[src/rtl/imem_loader_pkg.sv]
// Shared constants and state type for the R500 run-time program loader.
package r500_loader_pkg;

    localparam logic [7:0] SYNC_BYTE = 8'hA5;
    localparam logic [7:0] ACK_BYTE  = 8'h06;
    localparam logic [7:0] NAK_BYTE  = 8'h15;

    typedef enum logic [2:0] {
        IDLE,
        LEN0,
        LEN1,
        DATA,
        CSUM,
        RESP
    } ldr_state_t;

endpackage

[src/rtl/imem_loader_if.sv]
// Byte stream in, IMEM write port, core reset and response channel of the loader.
interface imem_loader_if #(parameter int ADDR_WIDTH = 10);

    logic [7:0]            rx_data;
    logic                  rx_valid;
    logic                  rx_ready;
    logic                  imem_we;
    logic [ADDR_WIDTH-1:0] imem_addr;
    logic [31:0]           imem_wdata;
    logic                  cpu_rst_n;
    logic [7:0]            resp_data;
    logic                  resp_valid;
    logic                  resp_ready;
    logic                  load_done;
    logic                  load_err;

    modport slave (
        input  rx_data, rx_valid, resp_ready,
        output rx_ready, imem_we, imem_addr, imem_wdata, cpu_rst_n,
               resp_data, resp_valid, load_done, load_err
    );

    modport master (
        output rx_data, rx_valid, resp_ready,
        input  rx_ready, imem_we, imem_addr, imem_wdata, cpu_rst_n,
               resp_data, resp_valid, load_done, load_err
    );

endinterface

[src/rtl/imem_loader_timeout.sv]
// Inter-byte idle timer: down-counter reloaded on every accepted byte or while out of frame.
module ldr_timeout #(
    parameter int TIMEOUT_CYCLES = 1000000
) (
    input  logic clk,
    input  logic rst_n,
    input  logic clr_i,
    input  logic en_i,
    output logic expired_o
);

    localparam int            CW   = $clog2(TIMEOUT_CYCLES + 1);
    localparam logic [CW-1:0] LOAD = CW'(TIMEOUT_CYCLES - 1);

    logic [CW-1:0] cnt_q, cnt_d;

    always_comb begin
        cnt_d = cnt_q;
        if (clr_i || !en_i) begin
            cnt_d = LOAD;
        end else if (cnt_q != '0) begin
            cnt_d = cnt_q - CW'(1);
        end
    end

    always_ff @(posedge clk) begin
        if (!rst_n) begin
            cnt_q <= LOAD;
        end else begin
            cnt_q <= cnt_d;
        end
    end

    // Fires on the TIMEOUT_CYCLES-th consecutive idle cycle; the FSM leaves the frame at once.
    assign expired_o = en_i && !clr_i && (cnt_q == '0);

endmodule

[src/rtl/imem_loader.sv]
// Framed byte-stream loader: packs LE words into IMEM, verifies checksum, gates core reset.
//   state | meaning
//   IDLE  | drop bytes until SYNC
//   LEN0  | expect word count low byte
//   LEN1  | expect word count high byte, range-check
//   DATA  | pack 4 bytes per word, write IMEM
//   CSUM  | expect checksum byte
//   RESP  | present ACK/NAK until consumed
module imem_loader
    import r500_loader_pkg::*;
#(
    parameter int ADDR_WIDTH     = 10,
    parameter int TIMEOUT_CYCLES = 1000000,
    parameter bit BOOT_RUN       = 1'b0
) (
    input  logic           clk,
    input  logic           rst_n,
    imem_loader_if.slave   bus
);

    localparam logic [16:0] MAX_WORDS = 17'(1) << ADDR_WIDTH;

    ldr_state_t            state_q, state_d;
    logic [7:0]            len_lo_q, len_lo_d;
    logic [15:0]           len_q, len_d;
    logic [16:0]           word_cnt_q, word_cnt_d;
    logic [1:0]            byte_idx_q, byte_idx_d;
    logic [23:0]           pack_q, pack_d;
    logic [7:0]            csum_q, csum_d;
    logic                  imem_we_q, imem_we_d;
    logic [ADDR_WIDTH-1:0] imem_addr_q, imem_addr_d;
    logic [31:0]           imem_wdata_q, imem_wdata_d;
    logic                  cpu_rst_n_q, cpu_rst_n_d;
    logic [7:0]            resp_data_q, resp_data_d;
    logic                  load_done_q, load_done_d;
    logic                  load_err_q, load_err_d;

    logic                  rx_ready;
    logic                  accept;
    logic                  in_frame;
    logic                  expired;
    logic [15:0]           len_rx;
    logic [7:0]            csum_next;

    assign rx_ready  = (state_q != RESP);
    assign accept    = bus.rx_valid && rx_ready;
    assign in_frame  = (state_q == LEN0) || (state_q == LEN1) ||
                       (state_q == DATA) || (state_q == CSUM);
    assign len_rx    = {bus.rx_data, len_lo_q};
    assign csum_next = csum_q + bus.rx_data;

    ldr_timeout #(.TIMEOUT_CYCLES(TIMEOUT_CYCLES)) u_timeout (
        .clk       (clk),
        .rst_n     (rst_n),
        .clr_i     (accept),
        .en_i      (in_frame),
        .expired_o (expired)
    );

    always_comb begin
        state_d      = state_q;
        len_lo_d     = len_lo_q;
        len_d        = len_q;
        word_cnt_d   = word_cnt_q;
        byte_idx_d   = byte_idx_q;
        pack_d       = pack_q;
        csum_d       = csum_q;
        imem_we_d    = 1'b0;
        imem_addr_d  = imem_addr_q;
        imem_wdata_d = imem_wdata_q;
        cpu_rst_n_d  = cpu_rst_n_q;
        resp_data_d  = resp_data_q;
        load_done_d  = load_done_q;
        load_err_d   = load_err_q;

        case (state_q)
            IDLE: begin
                if (accept && bus.rx_data == SYNC_BYTE) begin
                    state_d     = LEN0;
                    cpu_rst_n_d = 1'b0;
                    load_done_d = 1'b0;
                    load_err_d  = 1'b0;
                    word_cnt_d  = '0;
                    byte_idx_d  = '0;
                    csum_d      = '0;
                end
            end
            LEN0: begin
                if (accept) begin
                    len_lo_d = bus.rx_data;
                    state_d  = LEN1;
                end
            end
            LEN1: begin
                if (accept) begin
                    len_d = len_rx;
                    if (len_rx == '0) begin
                        state_d = CSUM;
                    end else if ({1'b0, len_rx} > MAX_WORDS) begin
                        state_d     = RESP;
                        resp_data_d = NAK_BYTE;
                    end else begin
                        state_d = DATA;
                    end
                end
            end
            DATA: begin
                if (accept) begin
                    csum_d     = csum_next;
                    byte_idx_d = byte_idx_q + 2'd1;
                    if (byte_idx_q == 2'd3) begin
                        imem_we_d    = 1'b1;
                        imem_addr_d  = word_cnt_q[ADDR_WIDTH-1:0];
                        imem_wdata_d = {bus.rx_data, pack_q};
                        word_cnt_d   = word_cnt_q + 17'd1;
                        if (word_cnt_q + 17'd1 == {1'b0, len_q}) begin
                            state_d = CSUM;
                        end
                    end else begin
                        // Shift right so bytes 0..2 end up LSB-first in pack_q.
                        pack_d = {bus.rx_data, pack_q[23:8]};
                    end
                end
            end
            CSUM: begin
                if (accept) begin
                    state_d     = RESP;
                    resp_data_d = (csum_next == 8'd0) ? ACK_BYTE : NAK_BYTE;
                end
            end
            RESP: begin
                if (bus.resp_ready) begin
                    state_d = IDLE;
                    if (resp_data_q == ACK_BYTE) begin
                        load_done_d = 1'b1;
                        cpu_rst_n_d = 1'b1;
                    end else begin
                        load_err_d = 1'b1;
                    end
                end
            end
            default: state_d = IDLE;
        endcase

        if (expired) begin
            state_d    = IDLE;
            load_err_d = 1'b1;
        end
    end

    always_ff @(posedge clk) begin
        if (!rst_n) begin
            state_q      <= IDLE;
            len_lo_q     <= '0;
            len_q        <= '0;
            word_cnt_q   <= '0;
            byte_idx_q   <= '0;
            pack_q       <= '0;
            csum_q       <= '0;
            imem_we_q    <= 1'b0;
            imem_addr_q  <= '0;
            imem_wdata_q <= '0;
            cpu_rst_n_q  <= BOOT_RUN;
            resp_data_q  <= '0;
            load_done_q  <= 1'b0;
            load_err_q   <= 1'b0;
        end else begin
            state_q      <= state_d;
            len_lo_q     <= len_lo_d;
            len_q        <= len_d;
            word_cnt_q   <= word_cnt_d;
            byte_idx_q   <= byte_idx_d;
            pack_q       <= pack_d;
            csum_q       <= csum_d;
            imem_we_q    <= imem_we_d;
            imem_addr_q  <= imem_addr_d;
            imem_wdata_q <= imem_wdata_d;
            cpu_rst_n_q  <= cpu_rst_n_d;
            resp_data_q  <= resp_data_d;
            load_done_q  <= load_done_d;
            load_err_q   <= load_err_d;
        end
    end

    assign bus.rx_ready   = rx_ready;
    assign bus.imem_we    = imem_we_q;
    assign bus.imem_addr  = imem_addr_q;
    assign bus.imem_wdata = imem_wdata_q;
    assign bus.cpu_rst_n  = cpu_rst_n_q;
    assign bus.resp_data  = resp_data_q;
    assign bus.resp_valid = (state_q == RESP);
    assign bus.load_done  = load_done_q;
    assign bus.load_err   = load_err_q;

endmodule
[src/flat_wrapper.sv]
// flat-port wrapper written by rule: the top's interface ports become plain ports
module imem_loader_flat import r500_loader_pkg::*;
#(
    parameter int ADDR_WIDTH     = 10,
    parameter int TIMEOUT_CYCLES = 1000000,
    parameter bit BOOT_RUN       = 1'b0
)
  (clk, rst_n, bus_rx_data, bus_rx_valid, bus_resp_ready, bus_rx_ready, bus_imem_we, bus_imem_addr, bus_imem_wdata, bus_cpu_rst_n, bus_resp_data, bus_resp_valid, bus_load_done, bus_load_err);
  imem_loader_if #(.ADDR_WIDTH(ADDR_WIDTH)) bus_i ();
  input  logic clk;
  input  logic rst_n;
  input wire logic [$bits(bus_i.rx_data)-1:0] bus_rx_data;
  input wire logic [$bits(bus_i.rx_valid)-1:0] bus_rx_valid;
  input wire logic [$bits(bus_i.resp_ready)-1:0] bus_resp_ready;
  output wire logic [$bits(bus_i.rx_ready)-1:0] bus_rx_ready;
  output wire logic [$bits(bus_i.imem_we)-1:0] bus_imem_we;
  output wire logic [$bits(bus_i.imem_addr)-1:0] bus_imem_addr;
  output wire logic [$bits(bus_i.imem_wdata)-1:0] bus_imem_wdata;
  output wire logic [$bits(bus_i.cpu_rst_n)-1:0] bus_cpu_rst_n;
  output wire logic [$bits(bus_i.resp_data)-1:0] bus_resp_data;
  output wire logic [$bits(bus_i.resp_valid)-1:0] bus_resp_valid;
  output wire logic [$bits(bus_i.load_done)-1:0] bus_load_done;
  output wire logic [$bits(bus_i.load_err)-1:0] bus_load_err;
  assign bus_i.rx_data = bus_rx_data;
  assign bus_i.rx_valid = bus_rx_valid;
  assign bus_i.resp_ready = bus_resp_ready;
  assign bus_rx_ready = bus_i.rx_ready;
  assign bus_imem_we = bus_i.imem_we;
  assign bus_imem_addr = bus_i.imem_addr;
  assign bus_imem_wdata = bus_i.imem_wdata;
  assign bus_cpu_rst_n = bus_i.cpu_rst_n;
  assign bus_resp_data = bus_i.resp_data;
  assign bus_resp_valid = bus_i.resp_valid;
  assign bus_load_done = bus_i.load_done;
  assign bus_load_err = bus_i.load_err;
  imem_loader #(.ADDR_WIDTH(ADDR_WIDTH), .TIMEOUT_CYCLES(TIMEOUT_CYCLES), .BOOT_RUN(BOOT_RUN)) u_core (.clk(clk), .rst_n(rst_n), .bus(bus_i));
endmodule
[config.mk]
export PLATFORM = asap7
export DESIGN_NAME = imem_loader_flat
export DESIGN_NICKNAME = d
export VERILOG_FILES = /design/src/rtl/imem_loader_pkg.sv /design/src/rtl/imem_loader_if.sv /design/src/rtl/imem_loader_timeout.sv /design/src/rtl/imem_loader.sv /design/src/flat_wrapper.sv
export SDC_FILE = /design/constraint.sdc
export NUM_CORES = 1
export LEC_CHECK = 0
export ABC_AREA = 1
export BUFFER_PORTS_ARGS = -buffer_cell BUFx2_ASAP7_75t_R
export CORE_MARGIN = 2
export CORE_UTILIZATION = 53
export CORNER = WC
export CTS_CLUSTER_DIAMETER = 8
export DETAILED_ROUTE_END_ITERATION = 8
export GPL_TIMING_DRIVEN = 0
export PLACE_DENSITY = 0.73
export SLEW_MARGIN = 5
export SYNTH_ARGS = -nofsm -noshare
export SYNTH_HDL_FRONTEND = slang
export SYNTH_SLANG_ARGS = --single-unit
[constraint.sdc]
# times in ps, capacitances in fF
create_clock -name clk -period 670 [get_ports clk]
set_input_delay 0 -clock clk [delete_from_list [all_inputs] [get_ports clk]]
set_output_delay 0 -clock clk [all_outputs]
set_load 1 [all_outputs]
==> metrics.yaml, run 1 <==
critical_path:
  arrival_ps: 689
  r2r_cells: 11
  crit_top_cell: "FAx1"
  crit_start: "u_core.csum_q[0]$_SDFFE_PN0P_"
  worstSetupPathType: "flop to flop"
  r2r_slack_ps: 85
  rr_startpoint: "u_core.csum_q[0]$_SDFFE_PN0P_"
  slowest_delay_ps: 97
  worstPathMaxFanout: 3
  critPathCapture: "u_core.bus.resp_data[1]$_SDFFE_PN0P_"
  required_ps: 774
  worstSetupEndpointType: "flop"
  path_cells: "NOR2x1, FAx1, FAx1, FAx1, INVx1, AO221x1, OA21x2, XOR2x2, OR4x1, OAI21x1, AND2x2"
  cp_slowest_cell: "DFFHQNx1"
  reg2reg_to: "u_core.bus.resp_data[1]$_SDFFE_PN0P_"
  worstSetupStartpointType: "flop"
power_and_ir_drop:
  combPwrFrac_pct: 5.9
  swShare_pct: 24.1
  p_switching_uw: 107
  leakagePower_uw: 1.91
  p_clk_share_pct: 47.6
  power.share.sequential_pct: 46.6
  powerDensity_nw_per_um2: 3450
  finalPower_uw: 445
  p_int_uw: 335
  ir_drop_v: 0.00143
final_layout:
  fillCellCount: 1126
  final_nets: 1051
  area_growth_pct: 14.8
  diodes: 0
  drive_above_1_share_pct: 42.4
sta:
  finalHoldViolCount: 0
  worstMarginPinSlew_ps: 148
  max_freq_ghz: 1.71
  post-route-period-util_pct: 87.3
  min_period_ps: 585
  grt_setup_unrepaired: "false"
  fin_worst_skew_ps: 9.08
  final_max_slew_viol_count: 0
  relSlewSlack_pct: 53.9
  setup_viol: 0
  finalSetupTns_ps: 0
run:
  drv_cap: 0
synth:
  synth_cell_types: 35
  synth.avg_cell_area_um2: 0.122
  syn_inst: 923
  synthArstFlopShare_pct: 0
  synthFlopType: "DFFHQNx1"
  yosysSeqAreaShare_pct: 37.9
  yosys_warnings: 1
  netlist_area_um2: 112
  ys_ff_latch: 146
global_route:
  globalRouteOverflowTotal: 0
  grt_pass1_wl_um: 3510
  grt.total_usage_pct: 7.84
  grt_max_degree: 17
  grt_pass1_vias: 7046
placed_design:
  gp_congestion: 0.583
  io_buffers: 61
  post-dp-hpwl_um: 1650
floorplan:
  die_area_um2: 344
  initial_utilization_pct: 54.2
  num_io_pins: 68
  dieWidth_um: 18.6
  core_area_um2: 207
  rows: 53
  die_h_um: 18.6
clock_network:
  htreeDepth: 4
  numCtsBuffers: 17
  cts_tree: "built"
  cts.clk_slew.worst_paths_ps: 25
  clock_path_buffers: 2
  ctsResizeCount: 0
  numClockSinks: 146
  clk_latency_ps: 127
  root_buffer: "BUFx4"
drt:
  drc_errors: 0
  drt-total-wl_um: 2220
  drt-initial-drc-count: 137
  via_per_inst: 6.71
  firstDrtPassIters: 4
  final_antenna_net_count: 0
  wl_per_cell_um: 1.92
  vias: 7747
status:
  status: "finished clean"
worst_hold_path:
  hp-class: "input pin to flop"
  holdPathStages: 6
final cells by class:
cell class              count  area (um2)  area share (%)
clock inverters            12        2.27            1.76
plain buffers              96        7.17            5.56
flip-flops and latches    146        42.6            33.0
multi-input cells         526        55.7            43.2
well taps                 106        3.09            2.40
repair buffers             91        6.63            5.15
clock buffers              20        4.45            3.45
inverters                 154        6.87            5.33
tie cells                   4       0.175           0.136
worst max-delay path: cells and delay by family, from the launching register on:
| kind | cells | cell delay (ps) |
|---|---|---|
| flops | 1 | 97 |
| simple gates | 3 | 125 |
| buf+inv | 1 | 23 |
| compound gates | 3 | 100 |
| xor+xnor | 1 | 43 |
| fa+ha+maj | 3 | 175 |
metrics by stage:
| stage | util [%] | hold slack [ps] | instances | instance area, um2 | worst slack [ps] |
|---|---|---|---|---|---|
| finish | 62.2 | 6.33 | 1155 | 129 | 85.2 |
| global route | 62.2 | 2.53 | 1155 | 129 | 64.7 |
| CTS | 62.2 | 0.967 | 1155 | 129 | 85.9 |
| detailed placement | 57.9 | 56.6 | 1093 | 120 | 88.7 |
| global placement | 57.9 | 56.2 | 1093 | 120 | 90.6 |
| floorplan | - | 17.1 | 926 | 112 | 117 |
state kept, by name, indices dropped and copies added (netlist names), 8 cells and up:
signal,count
u_core.bus.imem_addr,10
u_core.u_timeout.cnt_q,20
u_core.len_lo_q,8
u_core.bus.imem_wdata,32
u_core.csum_q,8
u_core.len_q,16
u_core.pack_q,24
u_core.word_cnt_q,17
cell usage after synthesis (12+ instances only):
library cell	count	share of area, %
AOI21x1	28	2.9
AO21x1	29	2.3
XOR2x2	17	2.4
OA211x2	50	5.2
BUFx2	88	5.7
OA21x2	110	10
NAND2x1	90	7.0
NOR3x1	12	1.7
AND2x2	29	2.3
INVx1	148	5.8
OAI21x1	27	2.8
NAND3x1	15	2.1
AND3x1	26	2.0
DFFHQNx1	146	38
NOR2x1	50	3.9
how the worst min path moves through the flow:
stage	start	to	slack (ps)
floorplan	bus_rx_data[0]	u_core.bus.imem_wdata[24]$_SDFFE_PN0P_	17
global placement	bus_rx_data[2]	u_core.bus.imem_wdata[26]$_SDFFE_PN0P_	56
detailed placement	bus_rx_data[2]	u_core.bus.imem_wdata[26]$_SDFFE_PN0P_	57
CTS	bus_rx_data[5]	u_core.len_lo_q[5]$_SDFFE_PN0P_	1
global route	bus_rx_data[5]	u_core.len_lo_q[5]$_SDFFE_PN0P_	3
finish	bus_rx_valid	u_core.bus.resp_data[0]$_SDFFE_PN0P_	6
power groups by stage:
stage | registers (uW) | clock network (uW) | logic (uW)
6_report | 207 | 211 | 26.2
5_1_grt | 207 | 220 | 27.5
2_1_floorplan | 214 | 0 | 19.0
4_1_cts | 207 | 212 | 26.2
3_3_place_gp | 214 | 0 | 24.0
3_5_place_dp | 214 | 0 | 24.0
layout by cell type, fill, tap and decap left out, types with 3 or more instances in the layout:
| cell type | count |
|---|---|
| AND2x2 | 29 |
| AND3x1 | 26 |
| AND4x1 | 7 |
| AO21x1 | 29 |
| AO22x1 | 3 |
| AOI21x1 | 28 |
| BUFx10 | 17 |
| BUFx2 | 179 |
| BUFx3 | 7 |
| CKINVDCx5p33 | 3 |
| DFFHQNx1 | 146 |
| FAx1 | 3 |
| INVx1 | 148 |
| INVx2 | 4 |
| INVx3 | 4 |
| INVx5 | 3 |
| NAND2x1 | 90 |
| NAND3x1 | 15 |
| NOR2x1 | 50 |
| NOR2x2 | 4 |
| NOR3x1 | 12 |
| OA211x2 | 50 |
| OA21x2 | 110 |
| OAI21x1 | 27 |
| OR3x1 | 8 |
| TIELOx1 | 4 |
| XNOR2x2 | 8 |
| XOR2x2 | 17 |
routing by layer:
layer | up-vias | routed length, um | track usage [%]
M5 | 0 | 43 | 1.52
M7 | - | 0 | 0
M4 | 47 | 180 | 2.52
M6 | 0 | 0 | 0
M3 | 327 | 1070 | 15.8
M1 | 3141 | - | -
M2 | 4232 | 921 | 18.1
cell families (layout without fill, tap and decap cells):
family	after synthesis	count (layout)	share of synthesized area (%)
adder cells (fa/ha/maj)	3	3	0.545
AND/OR/NAND/NOR	248	248	21.6
flip-flops	146	146	37.9
buffers and inverters	250	373	12.5
XOR/XNOR	25	25	3.57
other	1	4	0.0389
AO/OA/AOI/OAI	250	250	23.9
what timing repair did:
action,in CTS,in global routing
setup buffers,0,0
endpoints found under the hold margin,44,0
hold buffers,30,0
Power figures use the tool's default switching activity.
==> inputs of run 2 (changes only) <==
--- a/config.mk
+++ b/config.mk
@@ -8,5 +8,5 @@
 export ABC_AREA = 1
 export BUFFER_PORTS_ARGS = -buffer_cell BUFx2_ASAP7_75t_R
-export CORE_MARGIN = 2
+export CORE_MARGIN = 1
 export CORE_UTILIZATION = 53
 export CORNER = WC
==> constraint.sdc (replaced) <==
# times in ps, capacitances in fF
create_clock -name clk -period 670 [get_ports clk]
set_input_delay 67 -clock clk [delete_from_list [all_inputs] [get_ports clk]]
set_output_delay 67 -clock clk [all_outputs]
set_load 1 [all_outputs]
==> metrics.yaml, run 2 (synthesis results as in run 1) <==
status:
  status: "finished clean"
sta:
  finalSetupTns_ps: 0
  min_period_ps: 591
  max_freq_ghz: 1.69
  post-route-period-util_pct: 88.3
  setup_viol: 0
  relSlewSlack_pct: 53.0
  finalHoldViolCount: 0
  fin_worst_skew_ps: 8.90
  grt_setup_unrepaired: "false"
  final_max_slew_viol_count: 0
  worstMarginPinSlew_ps: 150
placed_design:
  gp_congestion: 0.572
  post-dp-hpwl_um: 1540
  io_buffers: 61
  place_area_um2: 120
power_and_ir_drop:
  p_clk_share_pct: 47.8
  leakagePower_uw: 1.88
  ir_drop_v: 0.00140
  p_int_uw: 336
  combPwrFrac_pct: 5.6
  powerDensity_nw_per_um2: 3490
  p_switching_uw: 106
  swShare_pct: 23.9
  power.share.sequential_pct: 46.7
floorplan:
  num_io_pins: 68
  initial_utilization_pct: 54.0
  core_area_um2: 208
  die_area_um2: 274
  die_h_um: 16.6
  rows: 53
  dieWidth_um: 16.6
run:
  drv_cap: 0
final_layout:
  multi_input_area_um2: 55.7
  layout.area.seq_um2: 42.6
  final_common_cell: "BUFx2"
  stdcell_area_um2: 127
  final_nets: 1026
  diodes: 0
  drive_above_1_share_pct: 41.0
  utilization_pct: 61.2
  largest_reg_flops: 32
  mostFrequentLayoutCells: "BUFx2 (155), INVx1 (148), DFFHQNx1 (146)"
  fillCellCount: 1116
  area_growth_pct: 13.2
drt:
  wl_m2_um: 922
  drt-total-wl_um: 2090
  via_per_inst: 6.83
  vias: 7714
  drc_errors: 0
  wl_per_cell_um: 1.85
  firstDrtPassIters: 4
  wl_m4_um: 177
  final_antenna_net_count: 0
  drt-initial-drc-count: 130
  m3WireLength_um: 935
global_route:
  grt.total_usage_pct: 9.25
  grt_pass1_vias: 6979
  grt_pass1_wl_um: 3310
  globalRouteOverflowTotal: 0
  grt_max_degree: 17
clock_network:
  numCtsBuffers: 17
  clock_path_buffers: 2
  htreeDepth: 4
  cts_tree: "built"
  cts.clk_slew.worst_paths_ps: 25
  clk_latency_ps: 125
  ctsResizeCount: 0
  numClockSinks: 146
  root_buffer: "BUFx4"
critical_path:
  cp_num_buf_inv: 0
  arrival_ps: 689
  worstSetupEndpointType: "flop"
  crit_top_cell: "NOR2x1"
  critPathTopFamily: "simple AND/OR/NAND/NOR gates"
  required_ps: 768
  slowest_delay_ps: 119
  worstPathMaxFanout: 7
  path_cells: "NOR2x2, NAND2x2, NOR2x2, XOR2x2, NOR2x1, OAI21x1, NOR2x1, NAND2x1, NOR2x1, AOI21x1, OAI21x1, AOI21x1"
  worstSetupPathType: "flop to flop"
  cp_slowest_cell: "DFFHQNx1"
  worstSetupStartpointType: "flop"
worst_hold_path:
  hp-class: "input pin to flop"
[run 2: cell types whose count changed in the layout (fill, tap and decap cells not counted)]
cell	delta
BUFx2	-24
INVx3	-2
INVx6	+2
INVx5	-1
[run 2: final timing paths]
check | cells past startpoint | slack (ps) | start | endpoint
worst min register to register | 1 | 81 | u_core.u_timeout.cnt_q[16]$_SDFFE_PP1P_ | u_core.u_timeout.cnt_q[16]$_SDFFE_PP1P_
worst max-delay path | 12 | 79 | u_core.word_cnt_q[0]$_SDFFE_PN0P_ | u_core.state_q[1]$_SDFFE_PP0P_
worst min-delay path | 2 | 7 | bus_rx_data[6] | u_core.bus.imem_wdata[30]$_SDFFE_PN0P_
worst max register to register | 12 | 79 | u_core.word_cnt_q[0]$_SDFFE_PN0P_ | u_core.state_q[1]$_SDFFE_PP0P_
[run 2: power by group through the flow]
| stage | Clock (uW) | Combinational, uW | Sequential [uW] |
|---|---|---|---|
| 3_3_place_gp | 0 | 24.2 | 214 |
| 2_1_floorplan | 0 | 19.0 | 214 |
| 4_1_cts | 214 | 24.5 | 207 |
| 6_report | 212 | 24.7 | 207 |
| 5_1_grt | 221 | 25.8 | 207 |
| 3_5_place_dp | 0 | 24.2 | 214 |
[run 2: what timing repair did]
| action | in CTS | in global routing |
|---|---|---|
| setup endpoints to repair | 0 | 0 |
| hold buffers | 4 | 1 |
| setup buffers | 0 | 0 |
| hold endpoints to repair | 4 | 1 |
[run 2: metal layers]
metal	part of all wire (%)	vias to the layer above	GRT usage [%]
M7	0	-	0
M6	0	0	0
M5	2.4	0	2.52
M4	8.5	55	2.52
M3	45	376	16.8
M2	44	4192	23.6
M1	-	3091	-
[run 2: layout make-up]
class                   instances  area share, %
plain buffers                  96           5.64
clock buffers                  21           3.56
clock inverters                11           1.78
inverters                     154           5.40
multi-input cells             526           43.8
flip-flops and latches        146           33.5
well taps                     106           2.43
tie cells                       4          0.138
repair buffers                 66           3.78
[run 2: stage by stage]
step	instances	hold WS [ps]	total power [uW]	setup slack (ps)
4_1_cts	1129	1.34	445	77.9
3_3_place_gp	1093	82.5	238	40.5
2_1_floorplan	926	77.8	233	117
6_report	1130	7.24	443	78.7
5_1_grt	1130	0.307	453	50.1
3_5_place_dp	1093	82.3	238	38.8
[run 2: worst register-to-register path: cells and delay by family, from the launching register on]
| kind | cells | stage delay, ps |
|---|---|---|
| AOI/OAI and AO/OA | 4 | 113 |
| DFF | 1 | 119 |
| xor gates and xnor gates | 1 | 68 |
| and+or+nand+nor | 7 | 266 |
==> inputs of run 3 (changes only) <==
PLACE_DENSITY = 0.72   (was 0.73)
SYNTH_HIERARCHICAL = 1   (was default)
SYNTH_MINIMUM_KEEP_SIZE = 0   (was default)
==> metrics.yaml, run 3 <==
synth:
  synthFlopType: "DFFHQNx1"
  yosys_warnings: 34
  synth_comb_area_leader: "simple AND/OR/NAND/NOR gates"
  yosysTopAreaCellShare_pct: 34.7
  synth_cell_types: 41
  yosysMostFrequentCell: "INVx1"
  synth_common_cells: "INVx1 (178), NAND2x1 (152), DFFHQNx1 (146)"
  netlist_area_um2: 123
  synth_simple_gate_area_share_pct: 25.6
  synth.avg_cell_area_um2: 0.119
  synth_compound_area_share_pct: 19.3
  synth-xor-area-share_pct: 4.21
  yosysSeqAreaShare_pct: 34.7
  yosysTopAreaCell: "DFFHQNx1"
  ys_ff_latch: 146
  synthArstFlopShare_pct: 0
  syn_inst: 1030
  yosys-top-cells-area: "DFFHQNx1 (35%), NAND2x1 (11%), OA211x2 (8.7%)"
  synth_adder_area_share_pct: 0.713
final_layout:
  fillCellCount: 1241
  area_growth_pct: 11.7
  final_nets: 1130
  drive_above_1_share_pct: 37.8
  diodes: 0
  largest_reg_flops: 32
  final_common_cell: "BUFx2"
  instances_no_fill: 1240
  utilization_pct: 59.7
  mostFrequentLayoutCells: "BUFx2 (196), INVx1 (178), NAND2x1 (152)"
power_and_ir_drop:
  leakagePower_uw: 1.96
  powerDensity_nw_per_um2: 3840
  finalPower_uw: 527
  ir_drop_v: 0.00154
sta:
  finalHoldViolCount: 0
  setup_viol: 0
  max_freq_ghz: 1.76
  final_max_slew_viol_count: 0
  min_period_ps: 570
  fin_worst_skew_ps: 7.92
  finalSetupTns_ps: 0
  holdWs_ps: 16.3
  post-route-period-util_pct: 85.0
  grt_setup_unrepaired: "false"
  worstMarginPinSlew_ps: 142
  relSlewSlack_pct: 55.5
floorplan:
  rows: 56
  num_io_pins: 68
  initial_utilization_pct: 53.5
  dieWidth_um: 17.2
  core_area_um2: 229
  die_h_um: 17.2
  die_area_um2: 296
drt:
  drt-initial-drc-count: 211
  via_per_inst: 6.42
  firstDrtPassIters: 4
  final_antenna_net_count: 0
  drt-total-wl_um: 2110
  drc_errors: 0
  vias: 7961
  wl_per_cell_um: 1.70
critical_path:
  worstPathMaxFanout: 10
  worstSetupEndpointType: "flop"
  worstSetupStartpointType: "flop"
  r2r_cells: 9
  arrival_ps: 687
  worstSetupPathType: "flop to flop"
  required_ps: 787
clock_network:
  cts.clk_slew.worst_paths_ps: 24
  cts_hold_buf: 0
  clk_latency_ps: 125
  root_buffer: "BUFx4"
  numClockSinks: 146
  htreeDepth: 4
  post-cts-setup-buffers: 0
  cts_tree: "built"
  ctsResizeCount: 0
  numCtsBuffers: 17
  clock_path_buffers: 2
placed_design:
  post-dp-hpwl_um: 1610
  placedCellCount: 1208
  io_buffers: 63
  gp_congestion: 0.561
global_route:
  globalRouteOverflowTotal: 0
  grt.total_usage_pct: 8.88
  grt_pass1_wl_um: 3460
  grt_pass1_vias: 7340
  grt_max_degree: 17
run:
  drv_cap: 0
worst_hold_path:
  holdPathStages: 2
  hp-class: "input pin to flop"
status:
  status: "finished clean"
[run 3: changes by cell type after synthesis, sizes merged, moves of 8 or more]
| cell | delta |
|---|---|
| OA21 | -107 |
| BUF | +47 |
| INV | +27 |
| OAI22 | +8 |
| OA211 | +42 |
| NAND2 | +68 |
| NOR2 | +10 |
| OAI21 | +12 |
[run 3: worst paths after layout]
kind / from / end / slack [ps]
max reg2reg: u_core/state_q[1]$_SDFFE_PP0P_ / u_core/bus.imem_wdata[27]$_SDFFE_PN0P_ / 100
max: u_core/state_q[1]$_SDFFE_PP0P_ / u_core/bus.imem_wdata[27]$_SDFFE_PN0P_ / 100
min: rst_n / u_core/bus.imem_we$_SDFF_PN0_ / 16
min reg2reg: u_core/byte_idx_q[1]$_SDFFE_PN0P_ / u_core/byte_idx_q[1]$_SDFFE_PN0P_ / 82
[run 3: cells by family (layout without fill, tap and decap cells)]
family	Yosys count	after routing
other cells	1	4
compound gates	203	203
xor+xnor	32	32
fa+ha+maj	5	5
buf+inv	324	419
flops	146	146
simple gates	319	319
[run 3: power breakdown]
| group | total, uW | leakage, uW | switching, uW | internal (uW) |
|---|---|---|---|---|
| logic | 85.8 | 1.47 | 44.6 | 39.7 |
| registers | 229 | 0.377 | 8.81 | 220 |
| clock network | 212 | 0.117 | 86.4 | 126 |
| total | 527 | 1.96 | 140 | 385 |
[run 3: through the flow]
stage	setup slack, ps	area (um2)
floorplan	141	123
global placement	49.9	131
detailed placement	54.9	131
CTS	98.9	137
global route	78.3	137
finish	100	137
[run 3: per-layer routing]
| metal | wire length [um] | up-vias | share of wire, % | GRT usage, % |
|---|---|---|---|---|
| M1 | - | 3326 | - | - |
| M2 | 923 | 4278 | 44 | 21.7 |
| M3 | 994 | 314 | 47 | 17.1 |
| M4 | 152 | 43 | 7.2 | 2.68 |
| M5 | 35 | 0 | 1.7 | 1.88 |
| M6 | 0 | 0 | 0 | 0 |
| M7 | 0 | - | 0 | 0 |
[run 3: final cells by class]
class | instances | area [um2] | area share (%)
tap | 112 | 3.27 | 2.38
sequential | 146 | 42.6 | 31.1
buffer | 143 | 10.9 | 7.96
timing repair buffer | 63 | 4.59 | 3.35
clock inverter | 9 | 1.56 | 1.14
multi-input combinational | 559 | 61.1 | 44.6
tie | 4 | 0.175 | 0.128
inverter | 181 | 7.99 | 5.83
clock buffer | 23 | 4.84 | 3.53
[run 3: critical path, cell delays in order, from the launching register on]
cell and delay, ps:
DFFHQNx1 105, INVx1 44, AND3x1 49, BUFx3 47
AND3x1 60, BUFx2 64, BUFx2 77, NAND2x1 24
OA211x2 57, BUFx2 30
